<file path="src/rtl/idx_list_ctrl_pkg.sv">
// idx_list_ctrl_pkg: widths, depth and FSM encodings shared by the index-list controller
package idx_list_ctrl_pkg;
    localparam int IDX_W  = 8;
    localparam int ADDR_W = 5;
    localparam int DEPTH  = 32;
    typedef logic [0:0] state_t;
    localparam state_t IDXC_IDLE   = 1'b0;
    localparam state_t IDXC_STREAM = 1'b1;
endpackage

</file>
<file path="src/rtl/idx_list_ctrl.sv">
// idx_list_ctrl: appends OMP support indices to regfile_idx and streams them back in order
module idx_list_ctrl
    import idx_list_ctrl_pkg::*;
#(
    parameter int IDX_WIDTH  = IDX_W,
    parameter int ADDR_WIDTH = ADDR_W,
    parameter int DEPTH      = idx_list_ctrl_pkg::DEPTH
) (
    input  logic                  clk,
    input  logic                  rst,
    input  logic                  clear,
    input  logic                  push_valid,
    output logic                  push_ready,
    input  logic [IDX_WIDTH-1:0]  push_idx,
    input  logic                  rd_start,
    output logic                  out_valid,
    input  logic                  out_ready,
    output logic [IDX_WIDTH-1:0]  out_idx,
    output logic                  out_last,
    output logic                  done,
    output logic                  busy,
    output logic [ADDR_WIDTH:0]   count,
    output logic                  rf_wr_en,
    output logic                  rf_rd_en,
    output logic [ADDR_WIDTH-1:0] rf_addr,
    output logic [IDX_WIDTH-1:0]  rf_D,
    input  logic [IDX_WIDTH-1:0]  rf_Q
);
    localparam logic [ADDR_WIDTH:0] FULL = (ADDR_WIDTH+1)'(DEPTH);
    state_t                state;
    logic [ADDR_WIDTH-1:0] rd_ptr;
    logic                  idle, go, last, push_fire, start, adv;
    assign out_idx = rf_Q;
    // a reset or clear cycle must never touch the store
    always_comb begin
        idle       = state == IDXC_IDLE;
        go         = rst & ~clear;
        last       = {1'b0, rd_ptr} == count - 1'b1;
        push_ready = idle & go & ~rd_start & (count < FULL);
        push_fire  = push_valid & push_ready;
        start      = idle & go & rd_start & (count != '0);
        adv        = ~idle & go & out_ready & ~last;
        rf_wr_en   = push_fire;
        rf_rd_en   = start | adv;
        rf_addr    = push_fire ? count[ADDR_WIDTH-1:0] : adv ? rd_ptr + 1'b1 : '0;
        rf_D       = push_fire ? push_idx : '0;
        out_valid  = ~idle;
        busy       = ~idle;
        out_last   = ~idle & last;
    end
    always_ff @(posedge clk) begin
        if (!rst || clear) begin
            state  <= IDXC_IDLE;
            count  <= '0;
            rd_ptr <= '0;
            done   <= 1'b0;
        end else begin
            done <= 1'b0;
            if (idle) begin
                if (rd_start) begin
                    rd_ptr <= '0;
                    if (count == '0) done <= 1'b1;
                    else state <= IDXC_STREAM;
                end else if (push_fire) begin
                    count <= count + 1'b1;
                end
            end else if (out_ready) begin
                if (last) begin
                    state <= IDXC_IDLE;
                    done  <= 1'b1;
                end else begin
                    rd_ptr <= rd_ptr + 1'b1;
                end
            end
        end
    end
endmodule

</file>
<file path="config.mk">
export PLATFORM = ihp-sg13g2
export DESIGN_NAME = idx_list_ctrl
export DESIGN_NICKNAME = d
export VERILOG_FILES = /design/src/rtl/idx_list_ctrl_pkg.sv /design/src/rtl/idx_list_ctrl.sv
export SDC_FILE = /design/constraint.sdc
export NUM_CORES = 1
export LEC_CHECK = 0
export BUFFER_PORTS_ARGS = -buffer_cell sg13g2_buf_2
export CELL_PAD_IN_SITES_DETAIL_PLACEMENT = 1
export CELL_PAD_IN_SITES_GLOBAL_PLACEMENT = 2
export CORE_ASPECT_RATIO = 0.75
export CORE_MARGIN = 24
export CORE_UTILIZATION = 30
export DETAILED_ROUTE_END_ITERATION = 16
export GPL_TIMING_DRIVEN = 1
export PLACE_DENSITY = 0.85
export RECOVER_POWER = 100
export REMOVE_ABC_BUFFERS = 1
export SYNTH_ARGS = -nofsm -noshare
export SYNTH_HDL_FRONTEND = slang
export SYNTH_SLANG_ARGS = --single-unit
</file>
<file path="constraint.sdc">
create_clock -name clk -period 4.2 [get_ports clk]
set_input_delay 1.26 -clock clk [delete_from_list [all_inputs] [get_ports clk]]
set_output_delay 1.26 -clock clk [all_outputs]
set_load 0.02 [all_outputs]
</file>
==> metrics.txt, run 1 <==
Fillers=around 460; Critical Path Start Type=input port; final WL=just over 5000 um; CP Max Fanout=6; CTS tree=done; Clock Latency Late Sink=roughly 0.18 ns; initial antenna violation count=0; DRT antenna net count=0; max_cap viols=0; register area share after synthesis=0.343; die area=16,100 um^2; CTS-repair resized insts=0; CP Class=in2out; CTS buffer count=3; # clock sinks=13; DR WL/cell=around 28 um; Cells after Synth=135; slew margin rel.=0.845; RSZ-0062 raised after global routing=false; core area=a little under 6000 um^2; GP Congestion=between 0.5 and 0.6; first-pass GRT wire length=about 7600 um; Fin Setup TNS=0 ns; CP arrival=~2.3 ns; YS warnings=1; Yosys cell types=29; Via density=5.65; starting density of the core=0.319; Row Count=17; DR pass1 iterations=4; vias in the first global route=1,086; drt drc=0; total track usage=0.0423; Nets=~210; Avg Inst Size Synth=around 14 um^2; commonest non-fill, non-tap cell in the layout=buf_1; fin worst setup slack=0.618 ns; worst vdd ir=2.71 mV; GR Overflow Total=0; post-synth top area share=0.343; clk buf depth=2; fin crit share=0.853; Syn-to-layout area delta=17.0%; worst hold path type=reg2reg; register bit total from synthesis=13; status=completed; PortBufs=39; fmax=between 200 and 300 MHz; I/O pin count=between 50 and 60; Crit. End Element=output pin; max-fanout violation count=0; CTS HTree Levels=1; Die Span X=~140 um; Reg clk slew, reported paths=approximately 0.06 ns; total number of vias=1,029; Power Total=0.241 mW; Clock Tree Root=buf_4; n_diodes=0; clk_skew=around 0.004 ns; Synth area leaders=dfrbpq_1 (34%), and2_1 (6.3%), xor2_1 (6.3%); P_leak=roughly 210 nW; final hold violations=0; worst-margin pin slew=a little under 0.4 ns; setup violators final=0; Slew Viols, Final=0; Die Y=about 120 um; largest area contributor in the netlist=dfrbpq_1; hold-fix buffers at CTS=0; layout cell share with drive strength beyond 1=0.0989; most frequent cells in the layout=buf_1 (38), and2_1 (13), dfrbpq_1 (13), tiehi (13), nand2_1 (12); largest net degree at the start of global routing=9; # Taps=0; dpl ws=~0.76 ns; Worst Path Required=2.94 ns; PwrDens=between 100 and 150 nW/um^2; Hold WS=0.354 ns; Synth Cell Area=between 1500 and 2000 um^2; Post-CTS Setup Inserts=0; DP HPWL=4280 um; fin crit period=roughly 3.6 ns; DR iter-0 viols=58
[metrics by stage]
stage | cell area [um^2] | instances | util
6_report | 2170 | 182 | 0.373
5_1_grt | 2170 | 182 | 0.373
4_1_cts | 2240 | 182 | 0.383
3_5_place_dp | 2190 | 178 | 0.375
3_3_place_gp | 2190 | 178 | 0.375
2_1_floorplan | 1760 | 129 | -
[cells in the mapped netlist]
library cell,number
and4_2,1
xor2_1,8
nand3_1,9
nor2_1,6
nand4_1,1
nand2_1,12
or2_1,4
buf_1,14
inv_1,4
nand2b_1,3
xnor2_1,5
a221oi_1,2
tiehi,1
buf_16,1
nor4_1,1
or4_1,1
dfrbpq_1,13
nand3b_1,3
buf_4,2
a21oi_1,11
o21ai_1,6
nor2b_1,1
nor3_1,3
buf_2,1
a22oi_1,2
a21o_1,3
nor4_2,1
and2_1,13
or2_2,3
[sequential cells by signal, summed over array words and instances (netlist names)]
name    cells
done        1
busy        1
count       6
rd_ptr      5
[final timing paths]
path / from / endpoint / slack (ns) / cells after the start
max: clear / rf_addr[0] / 0.62 / 7
min: count[5] / count[5] / 0.35 / 2
max reg2reg: count[2] / rd_ptr[2] / 2.57 / 8
min reg2reg: count[5] / count[5] / 0.35 / 2
[final cells by class]
cell class	count	area [um^2]	area share
multi-input combinational	99	996	0.458
inverter	4	21.8	0.0100
tie	13	94.3	0.0434
clock inverter	1	5.44	0.00250
sequential	13	637	0.293
timing repair buffer	49	376	0.173
clock buffer	3	43.5	0.0200
[metal layers]
metal / wire length (um) / share of wire / global-route usage / up-vias
Metal1: - / - / - / 538
Metal2: 2870 / 0.56 / 0.103 / 487
Metal3: 2210 / 0.43 / 0.0702 / 4
Metal4: 22 / 0.0043 / 0 / 0
Metal5: 0 / 0 / 0 / -
[report_power, final]
group | total [mW] | internal [mW] | switching, mW
Combinational | 0.0151 | 0.00563 | 0.00950
Sequential | 0.167 | 0.167 | 0.000221
Clock | 0.0589 | 0.0272 | 0.0315
Total | 0.241 | 0.200 | 0.0412
[critical path: stages]
cell	delay, ns
buf_2	0.05
nand2b_1	0.13
nor4_1	0.35
buf_1	0.23
nand2_1	0.11
o21ai_1	0.05
buf_1	0.14
[cells by family (layout without fill, tap and decap cells)]
logic type,Yosys count,count (layout),synth area share
AND/OR/NAND/NOR,62,62,0.310
XOR/XNOR,13,13,0.102
flip-flops,13,13,0.343
AO/OA/AOI/OAI,24,24,0.131
other,1,13,0.00391
buffers and inverters,22,57,0.111
Note: power is estimated with default switching activity, not from simulation.
==> inputs of run 2 (changes only) <==
--- a/config.mk
+++ b/config.mk
@@ -10,12 +10,13 @@
 export CELL_PAD_IN_SITES_GLOBAL_PLACEMENT = 2
 export CORE_ASPECT_RATIO = 0.75
 export CORE_MARGIN = 24
-export CORE_UTILIZATION = 30
+export CORE_UTILIZATION = 27
 export DETAILED_ROUTE_END_ITERATION = 16
 export GPL_TIMING_DRIVEN = 1
-export PLACE_DENSITY = 0.85
+export PLACE_DENSITY = 0.78
 export RECOVER_POWER = 100
 export REMOVE_ABC_BUFFERS = 1
+export SKIP_LAST_GASP = 1
 export SYNTH_ARGS = -nofsm -noshare
 export SYNTH_HDL_FRONTEND = slang
 export SYNTH_SLANG_ARGS = --single-unit
==> constraint.sdc (replaced) <==
create_clock -name clk -period 3.7 [get_ports clk]
set_input_delay 1.11 -clock clk [delete_from_list [all_inputs] [get_ports clk]]
set_output_delay 1.11 -clock clk [all_outputs]
set_load 0.02 [all_outputs]
==> metrics.txt, run 2 (synthesis results as in run 1) <==
CP max stage cell=nor4_2; most frequent cells in the layout=buf_1 (37), and2_1 (13), dfrbpq_1 (13), tiehi (13), nand2_1 (12); DP HPWL=4140 um (-3.4%); final hold violations=0 (unchanged); clk buf depth=2 (unchanged); max_cap viols=0 (unchanged); fin worst setup slack=0.389 ns (-0.229 ns); first-pass GRT wire length=7430 um (-1.9%); final WL=4930 um (-3.4%); CTS-repair resized insts=0 (unchanged); design area=2180 um^2 (about the same); # clock sinks=13 (unchanged); I/O pin count=56 (unchanged); # Taps=0 (unchanged); Post-CTS Setup Inserts=0 (unchanged); total number of vias=1,041 (+1.2%); commonest non-fill, non-tap cell in the layout=buf_1; Die Span X=144 um (+3.5%); initial antenna violation count=0 (unchanged); setup violators final=0 (unchanged); wire length on Metal4=40 um (+82%); DR pass1 iterations=4 (unchanged); P_leak=256 nW (+21%); starting density of the core=0.286 (-0.0328); layout cell share with drive strength beyond 1=0.0994 (+0.000546); routed wl Metal3=2340 um (+6.0%); Clock Tree Root=buf_4; CP Class=in2out; max-fanout violation count=0 (unchanged); delay-heaviest family, CP=simple AND/OR/NAND/NOR gates; status=completed; DR iter-0 viols=31 (-47%); CTS buffer count=3 (unchanged); CTS tree=done; total track usage=0.0398 (-0.00256); Fin Setup TNS=0 ns (unchanged); vias in the first global route=1,097 (+1.0%); DRT antenna net count=0 (unchanged); Top cell by count, worst path=buf_1; n_diodes=0 (unchanged); worst-margin pin slew=0.376 ns (-0.0127 ns); worst vdd ir=1.21 mV (-55%); PwrDens=125 nW/um^2 (+12%); largest net degree at the start of global routing=9 (unchanged); Hold WS=0.368 ns (+0.0138 ns); DR WL/cell=27.2 um (-2.9%); GR Overflow Total=0 (unchanged); RSZ-0062 raised after global routing=false; drt drc=0 (unchanged); Nets=204 (-0.49%); core area=6500 um^2 (+11%); die area=17,200 um^2 (+6.8%); CTS HTree Levels=1 (unchanged); fmax=between 300 and 400 MHz; Hold Path Sink=rd_ptr[4]; Critical Path, Cell by Cell=buf_2 -> nand2b_1 -> nor4_2 -> buf_1 -> buf_1 -> and2_1 -> buf_1; Syn-to-layout area delta=17.1% (about the same); CP Max Fanout=8 (+2); Power Total=0.271 mW (+12%); reg2reg start=count[2]; fin crit share=0.895; Largest Register=count; Top Registers=count: 6 flops, rd_ptr: 5 flops; Via density=5.75 (+1.7%); dpl ws=0.395 ns (-0.364 ns); Reg clk slew, reported paths=0.05 ns (about the same); flip-flop count of the largest register after layout=6 (unchanged); WL Metal2=2550 um (-11%); worst hold path type=reg2reg; Slew Viols, Final=0 (unchanged); slew margin rel.=0.850 (+0.00507); placed cell area=2180 um^2 (-0.33%); Worst Path Required=2.59 ns (-0.35 ns); Crit. End Element=output pin; reg2reg path depth=7 (-1); worst path bufs/invs=4 (+1); FF-to-FF setup slack=2.01 ns (-0.56 ns); fin crit period=approximately 3.3 ns; clk_skew=0.00105 ns (-0.00300 ns); CP arrival=2.20 ns (-0.12 ns); Row Count=18 (+1); Worst R2R End=rd_ptr[3]; PortBufs=39 (unchanged); Die Y=120 um (+3.2%); Worst Hold Depth=2 (unchanged); hold-fix buffers at CTS=0 (unchanged); Clock Latency Late Sink=0.18 ns (about the same); Hold Crit Start=rd_ptr[4]; Critical Path Start Type=input port; GP Congestion=0.482 (-8.0%); max incr delay on CP=0.29 ns (-0.06 ns)
-- run 2: worst min-delay path: stages, from the launching register on --
cell      delay, ns
dfrbpq_1       0.22
nand3_1        0.06
a21oi_1        0.06
-- run 2: cell type report --
class,count,area (um^2)
sequential,13,637
inverter,4,21.8
timing repair buffer,48,368
multi-input combinational,99,1010
tie,13,94.3
clock inverter,1,5.44
fill,510,4320
clock buffer,3,43.5
-- run 2: worst max path at each step --
stage,start,cells past startpoint,slack [ns],end
2_1_floorplan,clear,4,0.31,rf_addr[0]
3_3_place_gp,clear,7,0.53,rf_D[1]
3_5_place_dp,clear,7,0.39,rf_D[3]
4_1_cts,clear,7,0.38,rf_D[3]
5_1_grt,clear,7,0.26,rf_D[3]
6_report,clear,7,0.39,rf_D[3]
-- run 2: metal layers --
metal | part of all wire | track usage | vias up
Metal1 | - | - | 529
Metal2 | 0.52 | 0.0955 | 502
Metal3 | 0.47 | 0.0667 | 10
Metal4 | 0.0081 | 0 | 0
Metal5 | 0 | 0 | -
-- run 2: metrics by stage --
step | utilization | std cells
2_1_floorplan | - | 129
3_3_place_gp | 0.335 | 177
3_5_place_dp | 0.335 | 177
4_1_cts | 0.343 | 181
5_1_grt | 0.335 | 181
6_report | 0.335 | 181
-- run 2: where the power goes --
| part | internal (mW) | total [mW] | switching [mW] |
|---|---|---|---|
| sequential | 0.190 | 0.190 | 0.000286 |
| clock | 0.0308 | 0.0640 | 0.0330 |
| combinational | 0.00644 | 0.0168 | 0.0103 |
| total | 0.227 | 0.271 | 0.0436 |
==> inputs of run 3 (changes only) <==
--- a/config.mk
+++ b/config.mk
@@ -5,18 +5,18 @@
 export SDC_FILE = /design/constraint.sdc
 export NUM_CORES = 1
 export LEC_CHECK = 0
+export ABC_AREA = 1
 export BUFFER_PORTS_ARGS = -buffer_cell sg13g2_buf_2
 export CELL_PAD_IN_SITES_DETAIL_PLACEMENT = 1
 export CELL_PAD_IN_SITES_GLOBAL_PLACEMENT = 2
 export CORE_ASPECT_RATIO = 0.75
 export CORE_MARGIN = 24
-export CORE_UTILIZATION = 27
+export CORE_UTILIZATION = 26
 export DETAILED_ROUTE_END_ITERATION = 16
 export GPL_TIMING_DRIVEN = 1
 export PLACE_DENSITY = 0.78
 export RECOVER_POWER = 100
 export REMOVE_ABC_BUFFERS = 1
-export SKIP_LAST_GASP = 1
 export SYNTH_ARGS = -nofsm -noshare
 export SYNTH_HDL_FRONTEND = slang
 export SYNTH_SLANG_ARGS = --single-unit
==> metrics.txt, run 3 <==
core area=6430 um^2 (-1.0%); design area=2090 um^2 (-4.0%); Cells after Synth=138 (+2.2%); vias in the first global route=1,078 (-1.7%); register bit total from synthesis=13 (unchanged); # Taps=0 (unchanged); dominant synthesized flop cell=dfrbpq_1; Syn-to-layout area delta=19.5%; P_leak=257 nW (+0.18%); Fin Setup TNS=0 ns (unchanged); DR iter-0 viols=43 (+39%); worst hold path type=reg2reg; status=completed; I/O pin count=56 (unchanged); fmax=297 MHz (-1.6%); RSZ-0062 raised after global routing=false; Crit. End Element=output pin; fin crit period=3.36 ns (+0.0536 ns); Slew Viols, Final=0 (unchanged); Inst Count DP=180 (+1.7%); slew margin rel.=0.889 (+0.0387); max incr delay on CP=0.24 ns (-0.05 ns); initial antenna violation count=0 (unchanged); commonest non-fill, non-tap cell in the layout=nand2_1; most frequent cells in the layout=nand2_1 (29), buf_1 (27), inv_1 (16); post-synth top area share=0.364 (+0.0217); fin crit share=0.909 (+0.0145); Worst Path Required=2.59 ns (about the same); Clock Latency Late Sink=0.18 ns (about the same); Top Registers=count: 6 flops, rd_ptr: 5 flops; Die Span X=143 um (-0.78%); Row Count=18 (unchanged); register area share after synthesis=0.364 (+0.0217); Synth Cell Area=1750 um^2 (-6.0%); drt drc=0 (unchanged); area taken by multi-input logic gates=893 um^2 (-11%); final hold violations=0 (unchanged); flip-flop count of the largest register after layout=6 (unchanged); largest area contributor in the netlist=dfrbpq_1; # clock sinks=13 (unchanged); Avg Inst Size Synth=12.7 um^2 (-8.0%); CP max stage cell=nor2b_1; PwrDens=131 nW/um^2 (+5.0%); DP HPWL=4050 um (-2.2%); die area=17,000 um^2 (-1.5%); Critical Path, Cell by Cell=buf_2 -> nor2b_1 -> inv_4 -> nor4_2 -> nand2_2 -> inv_1 -> nand2_1 -> o21ai_1 -> buf_1; FF-to-FF setup slack=2.16 ns (+0.15 ns); n_diodes=0 (unchanged); CP Max Fanout=8 (unchanged); largest net degree at the start of global routing=9 (unchanged); CP arrival=2.25 ns (+0.05 ns); DR pass1 iterations=4 (unchanged); CP Class=in2out; Fillers=518 (+1.6%); worst-margin pin slew=0.279 ns (-0.0971 ns); clk_skew=0.00220 ns (+0.00116 ns); Commonest cells post-synth=nand2_1 (29), inv_1 (15), dfrbpq_1 (13); most frequent cell after synthesis=nand2_1; layout cell share with drive strength beyond 1=0.130 (+0.0310); final WL=4610 um (-6.5%); Critical Path Start Type=input port; worst vdd ir=0.965 mV (-21%); Hold Crit Start=rd_ptr[4]; starting density of the core=0.272 (-0.0143); DR WL/cell=25.0 um (-8.0%); Largest Register=count; CTS buffer count=3 (unchanged); CTS-repair resized insts=0 (unchanged); clk buf depth=2 (unchanged); Via density=5.18 (-9.9%); Setup crit start=rst; total track usage=0.0387 (-0.00112); setup violators final=0 (unchanged); placed cell area=2110 um^2 (-3.3%); max_cap viols=0 (unchanged); hold-fix buffers at CTS=0 (unchanged); final cell count without fillers=184 (+1.7%); max-fanout violation count=0 (unchanged); Nets=207 (+1.5%); PortBufs=39 (unchanged); first-pass GRT wire length=7300 um (-1.7%); Synth area leaders=dfrbpq_1 (36%), nand2_1 (12%), nor2b_1 (5.2%); Reg clk slew, reported paths=0.05 ns (about the same); total number of vias=954 (-8.4%); GR Overflow Total=0 (unchanged); CTS tree=done; register area=637 um^2 (unchanged); Post-CTS Setup Inserts=0 (unchanged); YS warnings=1 (unchanged); CTS HTree Levels=1 (unchanged); GP Congestion=0.486 (+1.0%); DRT antenna net count=0 (unchanged); Die Y=119 um (-0.71%); Clock Tree Root=buf_4; reg2reg start=count[0]; Hold WS=0.319 ns (-0.0494 ns); Yosys cell types=22 (-24%)
run 3: critical path: cells and delay by family:
family	cells	cell delay, ns
AND/OR/NAND/NOR	4	0.65
AO/OA/AOI/OAI	1	0.06
buffers and inverters	4	0.43
run 3: per-layer routing:
layer   vias to the layer above  wire (um)  track usage
Metal3                        2       2100       0.0672
Metal5                        -          0            0
Metal4                        0         22            0
Metal1                      527          -            -
Metal2                      425       2480       0.0897
run 3: power breakdown:
| group | internal, mW | total (mW) | switching, mW |
|---|---|---|---|
| Combinational | 0.00802 | 0.0187 | 0.0106 |
| Clock | 0.0308 | 0.0644 | 0.0334 |
| Sequential | 0.190 | 0.190 | 0.000308 |
| Total | 0.229 | 0.273 | 0.0443 |
run 3: path summary, 6_finish.rpt:
kind	depth (start not counted)	to
hold reg to reg	2	rd_ptr[4]
hold / removal	2	rd_ptr[4]
setup reg to reg	11	rd_ptr[2]
setup / recovery	9	rf_addr[0]
run 3: logic make-up after synthesis:
kind of cell | count (synthesis) | synth area share
DFF | 13 | 0.364
other | 1 | 0.00415
and+or+nand+nor | 76 | 0.386
AOI/OAI and AO/OA | 13 | 0.0706
buffers and inverters | 27 | 0.108
xor gates and xnor gates | 8 | 0.0665
run 3: per-stage QoR:
| step | power (mW) | setup slack [ns] | util |
|---|---|---|---|
| floorplan | 0.203 | 0.329 | - |
| global placement | 0.212 | 0.485 | 0.327 |
| detailed placement | 0.213 | 0.425 | 0.327 |
| CTS | 0.277 | 0.420 | 0.335 |
| global route | 0.284 | 0.163 | 0.325 |
| finish | 0.273 | 0.335 | 0.325 |
run 3: area by class of cell:
class / count / share of cell area
Multi-Input combinational cell: 97 / 0.427
Sequential cell: 13 / 0.305
Timing Repair Buffer: 41 / 0.155
Tie cell: 13 / 0.0452
Inverter: 16 / 0.0443
Clock buffer: 3 / 0.0209
Clock inverter: 1 / 0.00261
